## src/rtl/blit_scheduler.sv

```systemverilog
// rtl/blit_scheduler.sv - sprite descriptor table walker that launches one blit per valid slot per frame
module blit_scheduler #(
    parameter int NUM_SLOTS = 16,
    parameter int COORD_W   = 10
) (
    input  logic                         clk,
    input  logic                         reset,
    input  logic                         frame_start,
    input  logic                         wr_en,
    input  logic [$clog2(NUM_SLOTS)-1:0] wr_idx,
    input  logic [6*COORD_W:0]           wr_data,
    input  logic                         blit_done,
    output logic                         blit_start,
    output logic [COORD_W-1:0]           src_x0,
    output logic [COORD_W-1:0]           src_y0,
    output logic [COORD_W-1:0]           src_x1,
    output logic [COORD_W-1:0]           src_y1,
    output logic [COORD_W-1:0]           dst_x,
    output logic [COORD_W-1:0]           dst_y,
    output logic                         busy,
    output logic                         frame_done,
    output logic                         overrun
);
    localparam int PTR_W  = $clog2(NUM_SLOTS);
    localparam int DESC_W = 6 * COORD_W;
    localparam logic [PTR_W-1:0] LAST_SLOT = PTR_W'(NUM_SLOTS - 1);

    typedef enum logic [2:0] {
        S_IDLE,
        S_SCAN,
        S_ISSUE,
        S_WAIT,
        S_FINISH
    } state_t;

    state_t              r_state;
    state_t              w_next;
    logic [NUM_SLOTS-1:0] r_valid;
    logic [DESC_W-1:0]   r_desc [NUM_SLOTS];
    logic [PTR_W-1:0]    r_ptr;
    logic [DESC_W-1:0]   r_out;
    logic                r_blit_start;
    logic                r_frame_done;
    logic                r_busy;
    logic                r_overrun;

    logic                w_hit;
    logic                w_last;
    logic                w_ptr_clr;
    logic                w_ptr_inc;
    logic                w_latch;

    assign w_hit  = r_valid[r_ptr];
    assign w_last = (r_ptr == LAST_SLOT);

    // Coordinate fields carry no reset; only the valid bits gate the scan.
    always_ff @(posedge clk) begin
        if (wr_en) begin
            r_desc[wr_idx] <= wr_data[DESC_W-1:0];
        end
    end

    always_comb begin
        w_next    = r_state;
        w_ptr_clr = 1'b0;
        w_ptr_inc = 1'b0;
        w_latch   = 1'b0;
        case (r_state)
            S_IDLE: begin
                if (frame_start) begin
                    w_next    = S_SCAN;
                    w_ptr_clr = 1'b1;
                end
            end
            S_SCAN: begin
                if (w_hit) begin
                    w_next  = S_ISSUE;
                    w_latch = 1'b1;
                end else if (w_last) begin
                    w_next = S_FINISH;
                end else begin
                    w_ptr_inc = 1'b1;
                end
            end
            S_ISSUE: begin
                w_next = S_WAIT;
            end
            S_WAIT: begin
                if (blit_done) begin
                    if (w_last) begin
                        w_next = S_FINISH;
                    end else begin
                        w_next    = S_SCAN;
                        w_ptr_inc = 1'b1;
                    end
                end
            end
            S_FINISH: begin
                w_next = S_IDLE;
            end
            default: begin
                w_next = S_IDLE;
            end
        endcase
    end

    // Status pulses are registered from the next state so they line up with the state they describe.
    always_ff @(posedge clk) begin
        if (!reset) begin
            r_state      <= S_IDLE;
            r_ptr        <= '0;
            r_valid      <= '0;
            r_out        <= '0;
            r_blit_start <= 1'b0;
            r_frame_done <= 1'b0;
            r_busy       <= 1'b0;
            r_overrun    <= 1'b0;
        end else begin
            r_state <= w_next;
            if (w_ptr_clr) begin
                r_ptr <= '0;
            end else if (w_ptr_inc) begin
                r_ptr <= r_ptr + PTR_W'(1);
            end
            if (wr_en) begin
                r_valid[wr_idx] <= wr_data[DESC_W];
            end
            if (w_latch) begin
                r_out <= r_desc[r_ptr];
            end
            r_blit_start <= (r_state == S_ISSUE);
            r_frame_done <= (w_next == S_FINISH);
            r_busy       <= (w_next == S_SCAN) || (w_next == S_ISSUE) || (w_next == S_WAIT);
            if (frame_start && (r_state != S_IDLE)) begin
                r_overrun <= 1'b1;
            end
        end
    end

    assign blit_start = r_blit_start;
    assign frame_done = r_frame_done;
    assign busy       = r_busy;
    assign overrun    = r_overrun;
    assign src_x0     = r_out[6*COORD_W-1:5*COORD_W];
    assign src_y0     = r_out[5*COORD_W-1:4*COORD_W];
    assign src_x1     = r_out[4*COORD_W-1:3*COORD_W];
    assign src_y1     = r_out[3*COORD_W-1:2*COORD_W];
    assign dst_x      = r_out[2*COORD_W-1:COORD_W];
    assign dst_y      = r_out[COORD_W-1:0];

endmodule

```

## config.mk

```make
export PLATFORM = asap7
export DESIGN_NAME = blit_scheduler
export DESIGN_NICKNAME = d
export VERILOG_FILES = /design/src/rtl/blit_scheduler.sv
export SDC_FILE = /design/constraint.sdc
export NUM_CORES = 1
export LEC_CHECK = 0
export BUFFER_PORTS_ARGS = -buffer_cell BUFx2_ASAP7_75t_R
export CORE_MARGIN = 1.2
export CORE_UTILIZATION = 35
export CORNER = TC
export CTS_CLUSTER_DIAMETER = 5
export DETAILED_ROUTE_END_ITERATION = 10
export GPL_ROUTABILITY_DRIVEN = 0
export HOLD_SLACK_MARGIN = 6.0
export PLACE_DENSITY = 0.62
export SYNTH_ARGS = -nofsm -noshare
export SYNTH_HDL_FRONTEND = slang
export SYNTH_SLANG_ARGS = --single-unit
```

## constraint.sdc

```tcl
# times in ps, capacitances in fF
create_clock -name clk -period 590 [get_ports clk]
set_input_delay 118 -clock clk [delete_from_list [all_inputs] [get_ports clk]]
set_output_delay 118 -clock clk [all_outputs]
set_load 1 [all_outputs]
```

==> flow_summary.ini, run 1 <==
[status]
status = finished with violations
violations = slew limit

[power_and_ir_drop]
power_density_mw_per_mm2 = 11100
peakVddDrop_mv = 4.358
p_comb_frac = 0.176
p_sw_mw = 2.014
p_leak_nw = 685.5
power_frac_seq = 0.382
clkPwrFrac = 0.442
p_int_mw = 6.506
finalPower_mw = 8.520
switching_share = 0.2364

[die]
core_area_mm2 = 0.001973
die_h_um = 47.03
io_pins = 134
die-width_um = 47.03
start_util = 0.3534
dieArea_mm2 = 0.002212
row_count = 164

[routing]
dr.pass1.iters = 4
drtIter0Drc = 1136
routedWlPerCell_um = 2.766
drc = 0
drtAntennaViolNets = 0
routed_wl_um = 16530
viasPerCell = 7.892
via_count = 47150

[placement]
io_buffer_count = 133
place_ws_ps = 122.2
dp_hpwl_um = 9050

[setup_path]
r2r-end = r_out[30]$_SDFFE_PN0P_
cp_common_cell = OA211x2
r2r_cells = 9
slowest_delay_ps = 95
cp.required_ps = 688
slowest_stage = DFFHQNx3
worstPathArrival_ps = 593
r2r-start = r_ptr[0]$_SDFFE_PP0P_
reg2reg_slack_ps = 95
critical_path_class = reg2reg
worst_setup_path_start_kind = register
critPathBufInv = 3
crit_family = buffers and inverters
crit_fanout = 92
path_cells = BUFx10 > BUFx24 > BUFx3 > NAND2x1 > OA211x2 > OR3x1 > AND3x1 > AO21x1 > OA211x2
endpoint_kind = register

[sta]
max_freq_mhz = 2021
setup-violations-final = 0
clock-skew-final_ps = 11.86
fin_crit_ps = 494.8
hold_violations = 0
fin_crit_sh = 0.8387
slew_violations = 70
worst_pin_slew_ps = 388.1
grt_setup_unrepaired = no
relSlewSlack = -0.2128
fin_tns_setup_ps = 0
fin_ws_ps = 95.17

[hold_path]
whs_endpoint = r_desc[15][39]$_DFFE_PP_
hold_path_depth = 2
hp-class = in2reg
min_from = wr_data[39]

[clocking]
clk_pin_slew_ps = 11
insertion_delay_ps = 112
post_cts_resized = 0
h-tree-depth = 4
cts_buffers = 132
cts-root-buf = BUFx16f
cts_setup_buffers = 0
cts_tree = done
cts_sinks = 1046
clockBufferDepth = 3
cts_hold_buf = 0

[global_route]
grt_pass1_wl_um = 24200
grt_overflow = 0
grt_max_degree = 164
track_usage = 0.08723
grt_pass1_vias = 40880

[synthesis]
synth_flop_cell = DFFHQNx1
syn_area_per_cell_um2 = 0.1242
ys_async_sr_fraction = 0
synth_top_area_share = 0.4375
synth_largest_area_cell = DFFHQNx1
synthCells = 5611
syn-num-nets = 5681
ys_types = 30
seq_area_frac_synth = 0.4375
synthTopCellsByArea = DFFHQNx1 44%, AO21x1 15%, NOR2x1 11%
syn-cell-area_um2 = 697.1
ys_ff_latch = 1046
yosysWarnings = 1

[layout]
post-route-util = 0.3892
fin_nets = 5526
nFillCells = 8849
drive_gt1_frac = 0.2029
final_cell_mix = 1225 x AO21x1, 1042 x DFFHQNx1, 862 x NOR2x1, 491 x INVx1, 483 x OA211x2
syn2layout_area_growth_pct = 10.14
n_antenna_cell = 0
final_common_cell = AO21x1

[flow_run]
max_cap_viol_count = 0
==> power by group through the flow <==
stage          sequential [mW]  combinational, mW  clock [mW]
2_1_floorplan             3.27               1.38           0
3_3_place_gp              3.30               1.47           0
3_5_place_dp              3.30               1.48           0
4_1_cts                   3.25               1.49        3.79
5_1_grt                   3.28               1.58        3.87
6_report                  3.25               1.50        3.77
==> per-stage QoR <==
stage / hold WS [ps] / instance area [um^2] / std cells
4_1_cts: 31.91 / 766.9 / 5972
5_1_grt: 48.87 / 767.8 / 5974
3_3_place_gp: 64.49 / 689.6 / 5731
6_report: 52.77 / 767.8 / 5974
3_5_place_dp: 64.43 / 689.6 / 5731
2_1_floorplan: 62.26 / 697.1 / 5611
==> Yosys cell counts, drive strengths merged (37+ instances only) <==
| cell | number |
|---|---|
| OA21 | 67 |
| DFFHQN | 1046 |
| OAI21 | 60 |
| AND3 | 191 |
| BUF | 519 |
| NAND2 | 428 |
| OA211 | 483 |
| NOR2 | 862 |
| AND2 | 37 |
| INV | 495 |
| OR2 | 60 |
| OR3 | 120 |
| AO21 | 1225 |
==> flip-flops by register name, summed over array words and instances (netlist names) <==
name / cells
r_desc: 960
r_out: 60
r_valid: 16
r_ptr: 4
r_state: 3
blit_start: 1
busy: 1
overrun: 1
==> final cells by class <==
type | count | area [um^2] | area share
multi-input cells | 3551 | 328.7 | 0.4281
flip-flops and latches | 1046 | 305.1 | 0.3974
clock buffers | 199 | 70.96 | 0.09242
repair buffers | 230 | 22.85 | 0.02976
inverters | 495 | 21.86 | 0.02846
well taps | 411 | 11.98 | 0.01561
clock inverters | 42 | 6.386 | 0.008317
==> how the worst max path moves through the flow <==
stage,start,endpoint,depth (start not counted)
after floorplan,wr_idx[2],r_desc[11][39]$_DFFE_PP_,8
after global placement,r_ptr[0]$_SDFFE_PP0P_,r_out[4]$_SDFFE_PN0P_,7
final,r_ptr[0]$_SDFFE_PP0P_,r_out[30]$_SDFFE_PN0P_,9
after CTS,r_ptr[0]$_SDFFE_PP0P_,r_out[0]$_SDFFE_PN0P_,7
after global routing,r_ptr[0]$_SDFFE_PP0P_,r_out[31]$_SDFFE_PN0P_,9
after detailed placement,r_ptr[0]$_SDFFE_PP0P_,r_out[5]$_SDFFE_PN0P_,7
==> logic make-up after synthesis <==
kind of cell / after synthesis / synth area share
compound gates: 1846 / 0.2570
simple gates: 1705 / 0.2145
flops: 1046 / 0.4375
buf+inv: 1014 / 0.09104
==> metal layers <==
metal  vias to the layer above  routed length [um]  track usage
M4                         321                1317      0.01958
M3                        2239                7958       0.1767
M5                           0                 439      0.01941
M7                           -                   0            0
M2                       26300                6812       0.2082
M6                           0                   0            0
M1                       18280                   -            -
No activity file was read; power rests on OpenSTA's default activity.
==> run 2: changes to the inputs <==
- ABC_AREA: unset -> 1
- clock period: 590 -> 490 ps (I/O delays scaled with it)
==> run 2 against run 1 <==
  * The run still ends with slew limit unresolved
  * Wire length shrank 3.0%
  * Die area about the same
  * Hold slack lost 28 ps
  * Final cell count fell by 2.5%
  * Via count down 3.5%
  * Non-clock buffer count is 7 lower
  * Combinational power rose by 10%
  * Sequential cell count is the same
==> flow_summary.ini, run 2 <==
[clocking]
h-tree-depth = 4
cts_sinks = 1046
cts_setup_buffers = 0
cts-root-buf = BUFx16f
cts_buffers = 135
clk_pin_slew_ps = 12
clockBufferDepth = 3
post_cts_resized = 0
insertion_delay_ps = 119
cts_hold_buf = 0
cts_tree = done

[synthesis]
synthSimpleGateAreaFrac = 0.2124
synth_compound_gate_area_share = 0.2829
synthCells = 5456
syn_area_per_cell_um2 = 0.1277
syn-num-nets = 5526
yosys.area_share.xor_xnor = 0.0004603
synth_largest_area_cell = DFFHQNx1
ys_async_sr_fraction = 0
synth_comb_area_leader = compound AO/OA/AOI/OAI gates
yosys.cell_count.top_type = AO21x1
synth_common_cells = 1863 x AO21x1, 1466 x NOR2x1, 1046 x DFFHQNx1
synth_flop_cell = DFFHQNx1
synth_top_area_share = 0.4377
yosys.area_share.adder = 0
yosysWarnings = 1
seq_area_frac_synth = 0.4377
ys_types = 26
syn-cell-area_um2 = 696.8
synthTopCellsByArea = DFFHQNx1 44%, AO21x1 23%, NOR2x1 18%
ys_ff_latch = 1046

[sta]
fin_tns_setup_ps = 0
fin_crit_sh = 0.8716
grt_setup_unrepaired = no
relSlewSlack = -0.06381
setup-violations-final = 0
hold_violations = 0
fin_crit_ps = 427.1
slew_violations = 47
max_freq_mhz = 2342
fin_ws_ps = 62.93
clock-skew-final_ps = 18.88
worst_pin_slew_ps = 340.4

[hold_path]
hp-class = in2reg

[power_and_ir_drop]
power_density_mw_per_mm2 = 13310
peakVddDrop_mv = 4.484
finalPower_mw = 10.23
p_leak_nw = 669.0

[layout]
syn2layout_area_growth_pct = 10.30
final_cells = 5822
top_register = r_desc
final_common_cell = AO21x1
largest_register_ffs = 960
drive_gt1_frac = 0.1142
largestRegisters = r_desc: 960 flops, r_out: 60 flops, r_valid: 16 flops
design_area_um2 = 768.5
fin_nets = 5374
final_cell_mix = 1863 x AO21x1, 1466 x NOR2x1, 1043 x DFFHQNx1, 256 x OAI21x1, 153 x BUFx24
n_antenna_cell = 0

[setup_path]
worstPathArrival_ps = 527
path_cells = INVx8 > BUFx6f > NOR2x1 > OAI21x1 > AO21x1 > AO21x1 > AND3x2 > NOR2x2
worst_setup_path_start_kind = register
slowest_delay_ps = 81
endpoint_kind = register
cp_common_cell = AO21x1
crit_fanout = 112
critical_path_class = reg2reg
cp.required_ps = 590
slowest_stage = DFFHQNx3

[die]
row_count = 164
start_util = 0.3532
dieArea_mm2 = 0.002211
die_h_um = 47.02
io_pins = 134
die-width_um = 47.02
core_area_mm2 = 0.001973

[routing]
wl_m2_um = 6638
drc = 0
m3_length_um = 7651
route.m4.wl_um = 1233
drtAntennaViolNets = 0
routed_wl_um = 16030
viasPerCell = 7.816
drtIter0Drc = 848
routedWlPerCell_um = 2.754
via_count = 45510
dr.pass1.iters = 4

[status]
status = finished with violations
violations = slew limit

[global_route]
track_usage = 0.08527
grt_max_degree = 123
grt_overflow = 0
grt_pass1_vias = 41220
grt_pass1_wl_um = 23820

[placement]
place_ws_ps = 95.49
dp_cells = 5578
io_buffer_count = 133
place_area_um2 = 689.4
dp_hpwl_um = 8443

[flow_run]
max_cap_viol_count = 0
-- run 2: layout make-up --
| class | instances | area (um^2) |
|---|---|---|
| Clock buffer | 202 | 72.61 |
| Clock inverter | 42 | 6.561 |
| Fill cell | 8901 | 1204 |
| Inverter | 101 | 4.826 |
| Multi-Input combinational cell | 3797 | 345.4 |
| Sequential cell | 1046 | 305.1 |
| Tap cell | 411 | 11.98 |
| Timing Repair Buffer | 223 | 22.06 |
-- run 2: logic make-up after synthesis --
family                 Yosys count
AND/OR/NAND/NOR               1639
AO/OA/AOI/OAI                 2156
flip-flops                    1046
XOR/XNOR                         2
buffers and inverters          613
-- run 2: stage by stage --
stage / utilization / hold slack, ps
2_1_floorplan: - / 63.20
3_3_place_gp: 0.3495 / 67.21
3_5_place_dp: 0.3495 / 67.40
4_1_cts: 0.3896 / 16.90
5_1_grt: 0.3896 / 13.46
6_report: 0.3896 / 24.34
-- run 2: metal layers --
metal | global-route usage | up-vias | part of all wire
M7 | 0 | - | 0
M6 | 0 | 0 | 0
M5 | 0.02016 | 0 | 0.032
M4 | 0.01823 | 302 | 0.077
M3 | 0.1724 | 2040 | 0.48
M2 | 0.2037 | 25350 | 0.41
M1 | - | 17820 | -
-- run 2: power breakdown --
group / switching, mW / internal (mW)
registers: 0.448 / 3.50
logic: 0.666 / 0.988
clock network: 1.27 / 3.36
total: 2.38 / 7.85
-- run 2: worst paths after layout --
kind / startpoint / to / slack (ps) / cells after the start
hold reg to reg: r_state[0]$_SDFF_PN0_ / blit_start$_SDFF_PN0_ / 59 / 1
hold / removal: wr_data[46] / r_desc[3][46]$_DFFE_PP_ / 24 / 2
setup reg to reg: r_ptr[0]$_SDFFE_PP0P_ / r_out[23]$_SDFFE_PN0P_ / 63 / 8
setup / recovery: r_ptr[0]$_SDFFE_PP0P_ / r_out[23]$_SDFFE_PN0P_ / 63 / 8
-- run 2: critical path, delay by kind of cell, from the launching register on --
family	cells	cell delay, ps
compound gates	3	63
simple gates	3	85
flops	1	81
buf+inv	2	85
==> run 3: changes to the inputs <==
--- a/config.mk
+++ b/config.mk
@@ -17,2 +17,3 @@
 export PLACE_DENSITY = 0.62
+export REMOVE_ABC_BUFFERS = 1
 export SYNTH_ARGS = -nofsm -noshare
--- a/constraint.sdc
+++ b/constraint.sdc
@@ -4,2 +4,2 @@
 set_output_delay 98 -clock clk [all_outputs]
-set_load 1 [all_outputs]
+set_load 0.5 [all_outputs]
==> run 3 against run 2 <==
  * Power fell by 1.3%
  * Clock skew fell by 6.1 ps
  * Hold slack improved by 9.5 ps
  * Fmax fell by 4.1%
  * The run now ends clean
  * Wire length fell by 0.20%
==> flow_summary.ini, run 3 (synthesized netlist as in run 2, its figures left out) <==
[clocking]
cts_hold_buf = 0
clockBufferDepth = 3
cts_buffers = 131
cts_setup_buffers = 0
cts_tree = done
h-tree-depth = 4
post_cts_resized = 0
cts-root-buf = BUFx16f
cts_sinks = 1046
clk_pin_slew_ps = 12
insertion_delay_ps = 111

[global_route]
grt_overflow = 0
grt_max_degree = 157
grt_pass1_vias = 40730
track_usage = 0.08534
grt_pass1_wl_um = 23820

[setup_path]
critPathBufInv = 2
crit_family = flip-flops
critical_path_class = reg2reg
path_cells = INVx8 > BUFx10 > NOR2x1 > OAI21x1 > AO21x1 > AO21x1 > AND3x2 > NOR2x2
endpoint_kind = register
cp.required_ps = 589
slowest_stage = DFFHQNx3
worst_setup_path_start_kind = register
cp_common_cell = AO21x1
slowest_delay_ps = 106
worstPathArrival_ps = 545
crit_fanout = 102

[layout]
final_cell_mix = 1863 x AO21x1, 1466 x NOR2x1, 1043 x DFFHQNx1, 256 x OAI21x1, 149 x BUFx24
final_cells = 5802
largestRegisters = r_desc: 960 flops, r_out: 60 flops, r_valid: 16 flops
final_common_cell = AO21x1
fin_nets = 5357
design_area_um2 = 765.5
largest_register_ffs = 960
drive_gt1_frac = 0.1109
n_antenna_cell = 0
top_register = r_desc
syn2layout_area_growth_pct = 9.862

[routing]
drc = 0
routed_wl_um = 16000
wl_m2_um = 6782
m3_length_um = 7540
routedWlPerCell_um = 2.758
route.m4.wl_um = 1293
viasPerCell = 7.854
drtAntennaViolNets = 0
dr.pass1.iters = 4
drtIter0Drc = 972
via_count = 45570

[flow_run]
max_cap_viol_count = 0

[hold_path]
hp-class = in2reg

[sta]
slew_violations = 0
worst_pin_slew_ps = 277.6
fin_crit_sh = 0.9087
fin_crit_ps = 445.3
grt_setup_unrepaired = no
relSlewSlack = 0.1325
hold-worst-slack_ps = 33.82
max_freq_mhz = 2246
hold_violations = 0
clock-skew-final_ps = 12.73
setup-violations-final = 0
fin_ws_ps = 44.73

[status]
status = completed

[power_and_ir_drop]
finalPower_mw = 10.10
p_leak_nw = 662.0
power_density_mw_per_mm2 = 13190
peakVddDrop_mv = 4.418

[placement]
dp_cells = 5565
place_ws_ps = 77.19
io_buffer_count = 133
place_area_um2 = 688.1
dp_hpwl_um = 8163

[die]
start_util = 0.3532
io_pins = 134
die_h_um = 47.02
row_count = 164
die-width_um = 47.02
dieArea_mm2 = 0.002211
core_area_mm2 = 0.001973
## run 3: cell type report
class	count	area, um^2
flip-flops and latches	1046	305.1
fillers	8820	1207
inverters	101	4.826
clock buffers	182	69.02
multi-input cells	3797	345.4
repair buffers	210	20.75
clock inverters	55	8.427
well taps	411	11.98
## run 3: layer usage
| layer | vias up | GRT usage |
|---|---|---|
| M7 | - | 0 |
| M4 | 300 | 0.02171 |
| M3 | 2021 | 0.1699 |
| M1 | 17780 | - |
| M2 | 25470 | 0.2071 |
| M6 | 0 | 0 |
| M5 | 2 | 0.01665 |
## run 3: final timing paths
path                         start                 endpoint  slack (ps)  cells past startpoint
min reg2reg  r_state[2]$_SDFF_PN0_    blit_start$_SDFF_PN0_          68                      1
min                    wr_data[53]  r_desc[2][53]$_DFFE_PP_          34                      2
max          r_ptr[0]$_SDFFE_PP0P_   r_out[47]$_SDFFE_PN0P_          45                      8
max reg2reg  r_ptr[0]$_SDFFE_PP0P_   r_out[47]$_SDFFE_PN0P_          45                      8
## run 3: through the flow
| stage | utilization | setup TNS [ps] |
|---|---|---|
| floorplan | - | -467868 |
| global placement | 0.3488 | 0 |
| detailed placement | 0.3488 | 0 |
| CTS | 0.3881 | 0 |
| global route | 0.3881 | 0 |
| finish | 0.3881 | 0 |
## run 3: where the power goes
| group | switching (mW) | internal, mW | total [mW] |
|---|---|---|---|
| Sequential | 0.450 | 3.50 | 3.95 |
| Clock | 1.27 | 3.23 | 4.50 |
| Combinational | 0.664 | 0.986 | 1.65 |
| Total | 2.39 | 7.71 | 10.1 |
